### src/rtl/mips_regfile_sb.sv
// mips_regfile_sb: parametrised MIPS register file with NRD combinational read
// ports, one write-back port and a per-register scoreboard of pending loads.
// Optional feature macro: RF_BYPASS_EN (same-cycle write-to-read bypass).
//
// Interface protocol: there is no valid/ready handshake. wr_en and busy_set
// are single-cycle commands, and they are always accepted at the posedge
// where they are high. rd_en qualifies a read port. rd_data and rd_stall are
// valid in the same cycle as rd_en/rd_addr.
module mips_regfile_sb #(
  parameter int DATA_W = 32,
  parameter int ADDR_W = 5,
  parameter int NRD    = 2
) (
  input  logic                  clk,
  input  logic                  rst,
  input  logic [NRD-1:0]        rd_en,
  input  logic [NRD*ADDR_W-1:0] rd_addr,
  output logic [NRD*DATA_W-1:0] rd_data,
  output logic [NRD-1:0]        rd_stall,
  input  logic                  wr_en,
  input  logic [ADDR_W-1:0]     wr_addr,
  input  logic [DATA_W-1:0]     wr_data,
  input  logic                  busy_set,
  input  logic [ADDR_W-1:0]     busy_addr,
  output logic [ADDR_W:0]       busy_cnt,
  output logic                  sb_err
);

  localparam int NREG = 2 ** ADDR_W;

  logic [DATA_W-1:0] regs [NREG];
  logic [NREG-1:0]   busy;
  logic [NREG-1:0]   busy_n;
  logic [ADDR_W:0]   cnt_q;
  logic              err_q;

  // Writes, sets and clears that target r0 are dropped at the source.
  logic wr_hit;
  logic set_hit;
  logic same_addr;
  logic cnt_inc;
  logic cnt_dec;
  logic err_now;

  assign wr_hit    = wr_en && (wr_addr != '0);
  assign set_hit   = busy_set && (busy_addr != '0);
  assign same_addr = wr_hit && (wr_addr == busy_addr);

  // A set wins over a clear to the same register. The count then moves only
  // when the register was idle before this edge.
  assign cnt_inc = set_hit && !busy[busy_addr];
  assign cnt_dec = wr_hit && busy[wr_addr] && !(set_hit && same_addr);
  // A second load to a still-pending register is a protocol error. It is not
  // an error when the pending load returns in the same cycle.
  assign err_now = set_hit && busy[busy_addr] && !same_addr;

  // Read ports: gated to zero on reset, when disabled, or on r0.
  for (genvar i = 0; i < NRD; i++) begin : g_rd
    logic [ADDR_W-1:0] a;
    logic              live;
    logic              byp;
    assign a    = rd_addr[i*ADDR_W +: ADDR_W];
    assign live = !rst && rd_en[i] && (a != '0);
`ifdef RF_BYPASS_EN
    assign byp  = wr_hit && (wr_addr == a);
`else
    assign byp  = 1'b0;
`endif
    assign rd_data[i*DATA_W +: DATA_W] = !live ? '0 : (byp ? wr_data : regs[a]);
    assign rd_stall[i] = live && busy[a] && !byp;
  end

  // Next busy vector: clear on write-back, then set on load issue (set wins).
  always_comb begin
    busy_n = busy;
    if (wr_hit)  busy_n[wr_addr]   = 1'b0;
    if (set_hit) busy_n[busy_addr] = 1'b1;
    busy_n[0] = 1'b0;
  end

  // Register array write-back. r0 is never written, so it keeps its reset zero.
  always_ff @(posedge clk) begin
    if (rst) begin
      for (int k = 0; k < NREG; k++) regs[k] <= '0;
    end else if (wr_hit) begin
      regs[wr_addr] <= wr_data;
    end
  end

  // Scoreboard state: busy bits, pending count and sticky error flag.
  always_ff @(posedge clk) begin
    if (rst) begin
      busy  <= '0;
      cnt_q <= '0;
      err_q <= 1'b0;
    end else begin
      busy  <= busy_n;
      cnt_q <= cnt_q + {{ADDR_W{1'b0}}, cnt_inc} - {{ADDR_W{1'b0}}, cnt_dec};
      if (err_now) err_q <= 1'b1;
    end
  end

  assign busy_cnt = cnt_q;
  assign sb_err   = err_q;

endmodule

### config.mk
export PLATFORM = asap7
export DESIGN_NAME = mips_regfile_sb
export DESIGN_NICKNAME = d
export VERILOG_FILES = /design/src/rtl/mips_regfile_sb.sv
export SDC_FILE = /design/constraint.sdc
export NUM_CORES = 2
export LEC_CHECK = 0
export ABC_AREA = 1
export BUFFER_PORTS_ARGS = -buffer_cell BUFx2_ASAP7_75t_R
export CORE_MARGIN = 3
export CORE_UTILIZATION = 55
export CORNER = TC
export DETAILED_ROUTE_END_ITERATION = 16
export PLACE_DENSITY = 0.86
export REMOVE_ABC_BUFFERS = 1
export SLEW_MARGIN = 40
export SYNTH_ARGS = -nofsm -noshare
export SYNTH_HDL_FRONTEND = slang
export SYNTH_SLANG_ARGS = --single-unit
### constraint.sdc
# times in ps, capacitances in fF
create_clock -name clk -period 410 [get_ports clk]
set_input_delay 82 -clock clk [delete_from_list [all_inputs] [get_ports clk]]
set_output_delay 82 -clock clk [all_outputs]
set_load 1 [all_outputs]
# Word level (Yosys, flattened, before mapping)
# Memory sizes are Yosys's and may differ from the RTL's.
# Cells that the tools add are included.
# W data, S select, Z words.
[op_classes]
n_addsub = 2
n_lt_le_gt_ge = 6
n_eq_ne = 1
muxes = 24
n_bitwise = 3
reduce_logical = 26
[ops]
columns = ["operator", "n"]
rows = [
  ["$mux W32", 5],
  ["$and A32 B32 Y32", 1],
  ["$not A32 Y32", 1],
  ["$or A32 B32 Y32", 1],
  ["$reduce_or A32 Y1", 1],
  ["$lt A5 B6 Y1 const B", 4],
  ["$bmux W1 S5", 4],
  ["$reduce_bool A5 Y1", 4],
  ["$logic_and A1 B1 Y1", 17],
  ["$mux W1", 12],
  ["$demux W1 S5", 2],
  ["$ge A5 B1 Y1 const B", 2],
  ["$add A6 B1 Y6", 1],
  ["$sub A6 B1 Y6", 1],
  ["$eq A5 B5 Y1", 1],
  ["$mux W5", 1],
  ["$logic_not A1 Y1", 4],
]
[word_totals]
ff_bits = 39
mem_bits_rw = 1024
word_cells = 67
memories = 1
[memory_table]
columns = ["memory", "depth", "width", "rd", "rd_clocked_by_memory_dff", "wr", "line", "rtl"]
rows = [
  ["regs", 32, 32, 2, 0, 32, "31", "logic [DATA_W-1:0] regs [NREG];"],
]

# Logic depth before layout (Yosys ltp)
[logic_depth]
depth_word = 9
depth_mapped = 17

# Worst setup path before layout
# No wires, ideal clock.
[synth_path]
kind = "input -> register"
startpoint = "in busy_addr[1]"
endpoint = "reg cnt_q[4], in the netlist busy_cnt[4]"
arrival_time_ps = 412.9
setup_slack_ps = -20.4
path_stages = 16
n_path_buf = 2
path_cell_list = "BUFx4f -> INVx4 -> BUFx4f -> OAI21x1 -> AOI21x1 -> NOR2x1 -> NAND2x1 -> NOR3x1 -> NOR2x1 -> OAI21x1 -> INVx1 -> FAx1 -> OR2x2 -> OA22x2 -> AOI21x1 -> OA21x2"
[synth_via]
elab_chain_cells = 6
[synth_lines]
columns = ["item", "line", "rtl"]
rows = [
  ["from (decl)", "24", "input logic [ADDR_W-1:0] busy_addr,"],
  ["$bmux W1 S5, or another cell as far along", "51", "assign cnt_inc = set_hit && !busy[busy_addr];"],
  ["$mux W1 (not written as such), or another cell as far along", "51", ""],
  ["$logic_not A1 Y1 or $logic_and A1 B1 Y1 (tied branches)", "51, 52", ""],
  ["$logic_and A1 B1 Y1 or $logic_not A1 Y1 (tied branches)", "51, 52", ""],
  ["$add A6 B1 Y6 or $logic_and A1 B1 Y1 (tied branches)", "98, 52", ""],
  ["$sub A6 B1 Y6 *", "98", "cnt_q <= cnt_q + {{ADDR_W{1'b0}}, cnt_inc} - {{ADDR_W{1'b0}}, cnt_dec};"],
  ["to (signal assigned)", "98", ""],
  ["to (decl)", "34", "logic [ADDR_W:0] cnt_q;"],
]
# Every way passes the cells marked *; elsewhere a longest branch is shown, timed or not. The select of a mux whose other input is x is not followed.
# A chain may end at the register's enable or synchronous reset.

# Final worst setup path
[layout_path]
startpoint = "in rd_addr[5]"
endpoint = "out rd_data[43]"
[layout_via]
elab_chain_cells = 3
[layout_lines]
columns = ["item", "line", "rtl"]
rows = [
  ["from (decl)", "17", "input logic [NRD*ADDR_W-1:0] rd_addr,"],
  ["branches (longest 2 deep; another with $mem_v2 Z32 W32)", "-", ""],
  ["$mux W32 *", "69", "assign rd_data[i*DATA_W +: DATA_W] = !live ? '0 : (byp ? wr_data : regs[a]);"],
  ["to (decl)", "18", "output logic [NRD*DATA_W-1:0] rd_data,"],
]
# Every way passes the cells marked *.

==> impl_table.tex <==
\begin{tabular}{lr}
\hline
Metric & Value \\
\hline
\multicolumn{2}{l}{\textbf{Run status}} \\
\quad Status & finished with violations \\
\quad Violations in the final reports & setup timing \\
\multicolumn{2}{l}{\textbf{Placed design}} \\
\quad Input/output buffers & 130 \\
\quad Post-DP HPWL & 19200 µm \\
\quad Cell Count Post-Placement & 7210 \\
\quad Routability congestion estimate & 0.658 \\
\multicolumn{2}{l}{\textbf{Timing}} \\
\quad Finish-stage setup viols & 66 \\
\quad Unrepaired setup endpoints after global routing & yes \\
\quad Final slew viol count & 0 \\
\quad Period Utilization, post-route & 113\% \\
\quad Worst clock skew & 10.4 ps \\
\quad Achievable clock frequency & 2.16 GHz \\
\quad Setup ws final & -52.5 ps \\
\quad Transition at the pin with the smallest max-transition slack & 148 ps \\
\quad Shortest period the worst path allows & 463 ps \\
\quad Final hold violations & 0 \\
\quad Relative max-transition margin & 53.9\% \\
\multicolumn{2}{l}{\textbf{Power and ir drop}} \\
\quad Leakage dissipation & 851 nW \\
\quad Peak supply drop & 4.79 mV \\
\quad Switching component of the power & 1.77 mW \\
\quad Ratio of total power to cell area & 7020 nW/µm² \\
\quad Internal power component & 4.81 mW \\
\quad Proportion of power drawn by the clock network & 36.5\% \\
\quad Share of power burned in combinational logic & 17.5\% \\
\quad Sequential share of power & 46.0\% \\
\quad Switching share of total power & 26.9\% \\
\quad Total Power Consumption & 6.58 mW \\
\multicolumn{2}{l}{\textbf{Clocking}} \\
\quad Root cell of the clock tree & BUFx8 \\
\quad Clock transition time at the flip-flop clock pins of the worst setup and hold paths & 19 ps \\
\quad Clock latency on the worst-skew pair & 117 ps \\
\quad TritonCTS Sinks & 1030 \\
\quad Largest buffer count on any clock path & 3 \\
\quad CTS tree & done \\
\quad Total number of H-tree levels & 2 \\
\quad CTS Buf Count & 54 \\
\multicolumn{2}{l}{\textbf{Global routing}} \\
\quad Global-route wire length before repair & 41200 µm \\
\quad Global router's overall resource usage & 16.5\% \\
\quad Overall overflow remaining after global route & 0 \\
\quad Via count of the first global-routing pass & 64400 \\
\quad Pin count of the biggest net entering global routing & 76 \\
\multicolumn{2}{l}{\textbf{Synthesis}} \\
\quad Number of warnings issued by yosys & 1 \\
\quad Fraction of post-synthesis cell area in the top cell type by area & 35.6\% \\
\quad Async set-or-reset flop fraction in the synthesized netlist & 0\% \\
\quad Number of flip-flops and latches in the synthesized netlist & 1030 \\
\quad Fraction of the mapped netlist area in compound gates & 42.4\% \\
\quad Top cell types by occurrence after synthesis & INVx1, DFFHQNx1, AO22x1 \\
\quad Avg Inst Size Synth & 0.123 µm² \\
\quad Adder-cell share of the synthesized area & 0.0242\% \\
\quad Cell type contributing the most total cell area after synthesis & DFFHQNx1 \\
\quad Basic-gate share of the synthesized area counting and, or, nand and nor cells & 9.57\% \\
\quad Dominant combinational cell family by area after synthesis & compound AO/OA/AOI/OAI gates \\
\quad Biggest area contributors in the synthesized netlist & DFFHQNx1, AO22x1, OA21x2 \\
\quad Parity-gate share of the synthesized area counting xor and xnor cells & 0.135\% \\
\quad Post-synthesis sequential area ratio & 35.6\% \\
\quad Total standard cell area after synthesis & 843 µm² \\
\quad Library cell with the highest instance count after synthesis & INVx1 \\
\quad Post-Syn Instances & 6856 \\
\quad Top FF cell, synth & DFFHQNx1 \\
\quad Number of unique standard cell types used by synthesis & 43 \\
\multicolumn{2}{l}{\textbf{Setup path}} \\
\quad Setup slack of the worst register-to-register path & 10 ps \\
\quad Worst path max stage delay & 35 ps \\
\quad Setup CP Type & input port to primary output \\
\quad Number of buffers and inverters on the critical path & 6 \\
\quad CP arrival & 381 ps \\
\quad Category of the worst setup path launch point & input port \\
\quad Worst path most repeated cell & OA21x2 \\
\quad Critical-path cell list & BUFx12f, INVx8, NOR2x2, BUFx6f, INVx6, BUFx12f, OA21x2, OA211x2, AOI221x1, OA21x2, OA21x2, BUFx3 \\
\quad Category of the worst setup path capture point & primary output \\
\quad WP data required & 328 ps \\
\quad Max Fanout on Critical Path & 8 \\
\quad Cell type of the slowest stage on the worst timing path & OA211x2 \\
\quad Crit-path leading delay family & compound AO/OA/AOI/OAI gates \\
\multicolumn{2}{l}{\textbf{Routing}} \\
\quad Iter 0 DRT Violations & 2597 \\
\quad First-pass detailed-route iteration total & 6 \\
\quad Average vias per placed instance & 10.1 \\
\quad Total number of vias & 75700 \\
\quad Remaining routing DRC violations & 0 \\
\quad Total Routed Length & 30500 µm \\
\quad Final routed wire length divided by cell count & 4.08 µm \\
\quad Count of antenna-violating nets left after detailed routing & 0 \\
\multicolumn{2}{l}{\textbf{Final layout}} \\
\quad FILL cells & 6386 \\
\quad Post-Layout Cell Count & 7467 \\
\quad Number of antenna cells inserted & 0 \\
\quad Fraction of layout cells with a size suffix above 1 & 26.3\% \\
\quad Final Net Count & 7121 \\
\quad Area Overhead vs Synth & 11.2\% \\
\multicolumn{2}{l}{\textbf{Floorplanning}} \\
\quad Die extent in y & 45.1 µm \\
\quad Core area & 1520 µm² \\
\quad Starting Density & 55.5\% \\
\quad Cell Rows & 144 \\
\quad Die width & 45.1 µm \\
\quad I/O pin count & 131 \\
\quad Die footprint & 2040 µm² \\
\multicolumn{2}{l}{\textbf{Job}} \\
\quad Reported max-cap violation count & 0 \\
\multicolumn{2}{l}{\textbf{Hold path}} \\
\quad Path class of the lowest-slack min-delay path & input port to flip-flop \\
\hline
\end{tabular}
[layer usage]
layer | vias to the layer above | GRT usage [%] | share of wire [%] | wire (µm)
M1 | 24600 | - | - | -
M2 | 38300 | 34.1 | 23 | 7080
M3 | 10700 | 31.5 | 44 | 13500
M4 | 1904 | 9.15 | 25 | 7670
M5 | 169 | 6.09 | 6.6 | 2010
M6 | 4 | 0.126 | 0.68 | 207
M7 | - | 0.0540 | 0.026 | 8
[power groups by stage]
stage | Clock (mW) | Combinational (mW) | Sequential (mW)
after floorplan | 0 | 0.597 | 3.14
after global placement | 0 | 1.01 | 3.14
after detailed placement | 0 | 1.02 | 3.14
after CTS | 2.36 | 1.08 | 3.03
after global routing | 2.45 | 1.16 | 3.02
final | 2.40 | 1.15 | 3.03
[cell usage in the layout, fill, tap and decap left out, types with 4 or more instances in the layout]
cell type	Yosys	final
AO32x1	156	155
AND4x1	39	39
AOI211x1	13	13
AOI221x1	7	7
BUFx24	0	10
OR3x1	82	82
NOR2x2	6	13
AO22x1	957	956
OAI22x1	11	11
NAND2x1	381	381
AND2x2	39	38
INVx5	2	5
OA211x2	115	115
XOR2x2	4	4
BUFx6f	5	245
INVx8	0	4
DFFHQNx1	1030	1030
BUFx16f	0	54
NOR2x1	275	268
BUFx4	0	8
BUFx3	3	424
AOI21x1	123	123
OA22x2	15	15
OAI21x1	59	59
INVx3	1	12
OA21x2	609	609
BUFx10	0	22
BUFx2	708	65
AO21x2	1	10
INVx1	1102	1028
BUFx8	0	9
NAND3x1	5	5
INVx2	4	69
BUFx12f	4	94
AO21x1	665	656
BUFx4f	5	31
AND3x1	66	66
AO221x1	350	350
[path summary, 6_finish.rpt]
kind / cells past startpoint / end / startpoint
worst max-delay path: 12 / rd_data[43] / rd_addr[5]
worst min-delay path: 4 / busy[2] / wr_en
worst max register to register: 17 / busy_cnt[4] / busy[19]
worst min register to register: 1 / sb_err / sb_err
[sequential cells by signal, summed over array words and instances, names as in the netlist]
signal	count
busy	31
sb_err	1
busy_cnt	6
regs	992
[worst register-to-register path, delay by kind of cell (launching register included)]
kind / cells / stage delay [ps]
flip-flops: 1 / 57
buffers and inverters: 4 / 79
AND/OR/NAND/NOR: 5 / 102
adder cells (fa/ha/maj): 1 / 25
AO/OA/AOI/OAI: 7 / 120
[logic make-up after synthesis]
family,count (synthesis)
AO/OA/AOI/OAI,3082
XOR/XNOR,7
adder cells (fa/ha/maj),1
AND/OR/NAND/NOR,901
buffers and inverters,1835
flip-flops,1030
[per-stage QoR]
stage	hold slack (ps)	utilization (%)	setup WS (ps)	TNS (ps)	area (µm²)
6_report	20.0	61.7	-52.5	-2459	937
5_1_grt	14.9	61.7	-56.9	-2786	937
4_1_cts	11.8	60.8	-48.4	-1900	925
3_5_place_dp	55.5	57.7	-56.7	-2787	878
3_3_place_gp	53.2	57.7	-58.3	-2772	878
2_1_floorplan	51.0	-	-3166	-151183	789
[cell type report]
| cell class | instances | area [µm²] | area share (%) |
|---|---|---|---|
| inverters | 1110 | 50.3 | 5.37 |
| flip-flops and latches | 1030 | 300 | 32.0 |
| clock buffers | 87 | 24.5 | 2.61 |
| well taps | 361 | 10.5 | 1.12 |
| multi-input cells | 3991 | 440 | 47.0 |
| clock inverters | 13 | 1.47 | 0.157 |
| repair buffers | 875 | 110 | 11.7 |
[repair_timing]
item / CTS / global route
setup buffers: 78 / 42
hold buffers: 2 / 0
setup endpoints to repair: 66 / 67
hold endpoints to repair: 1 / 0
pin swaps: 117 / 107
resized for setup: 293 / 133
gates cloned: 15 / 27
(Power assumes the default switching activity.)
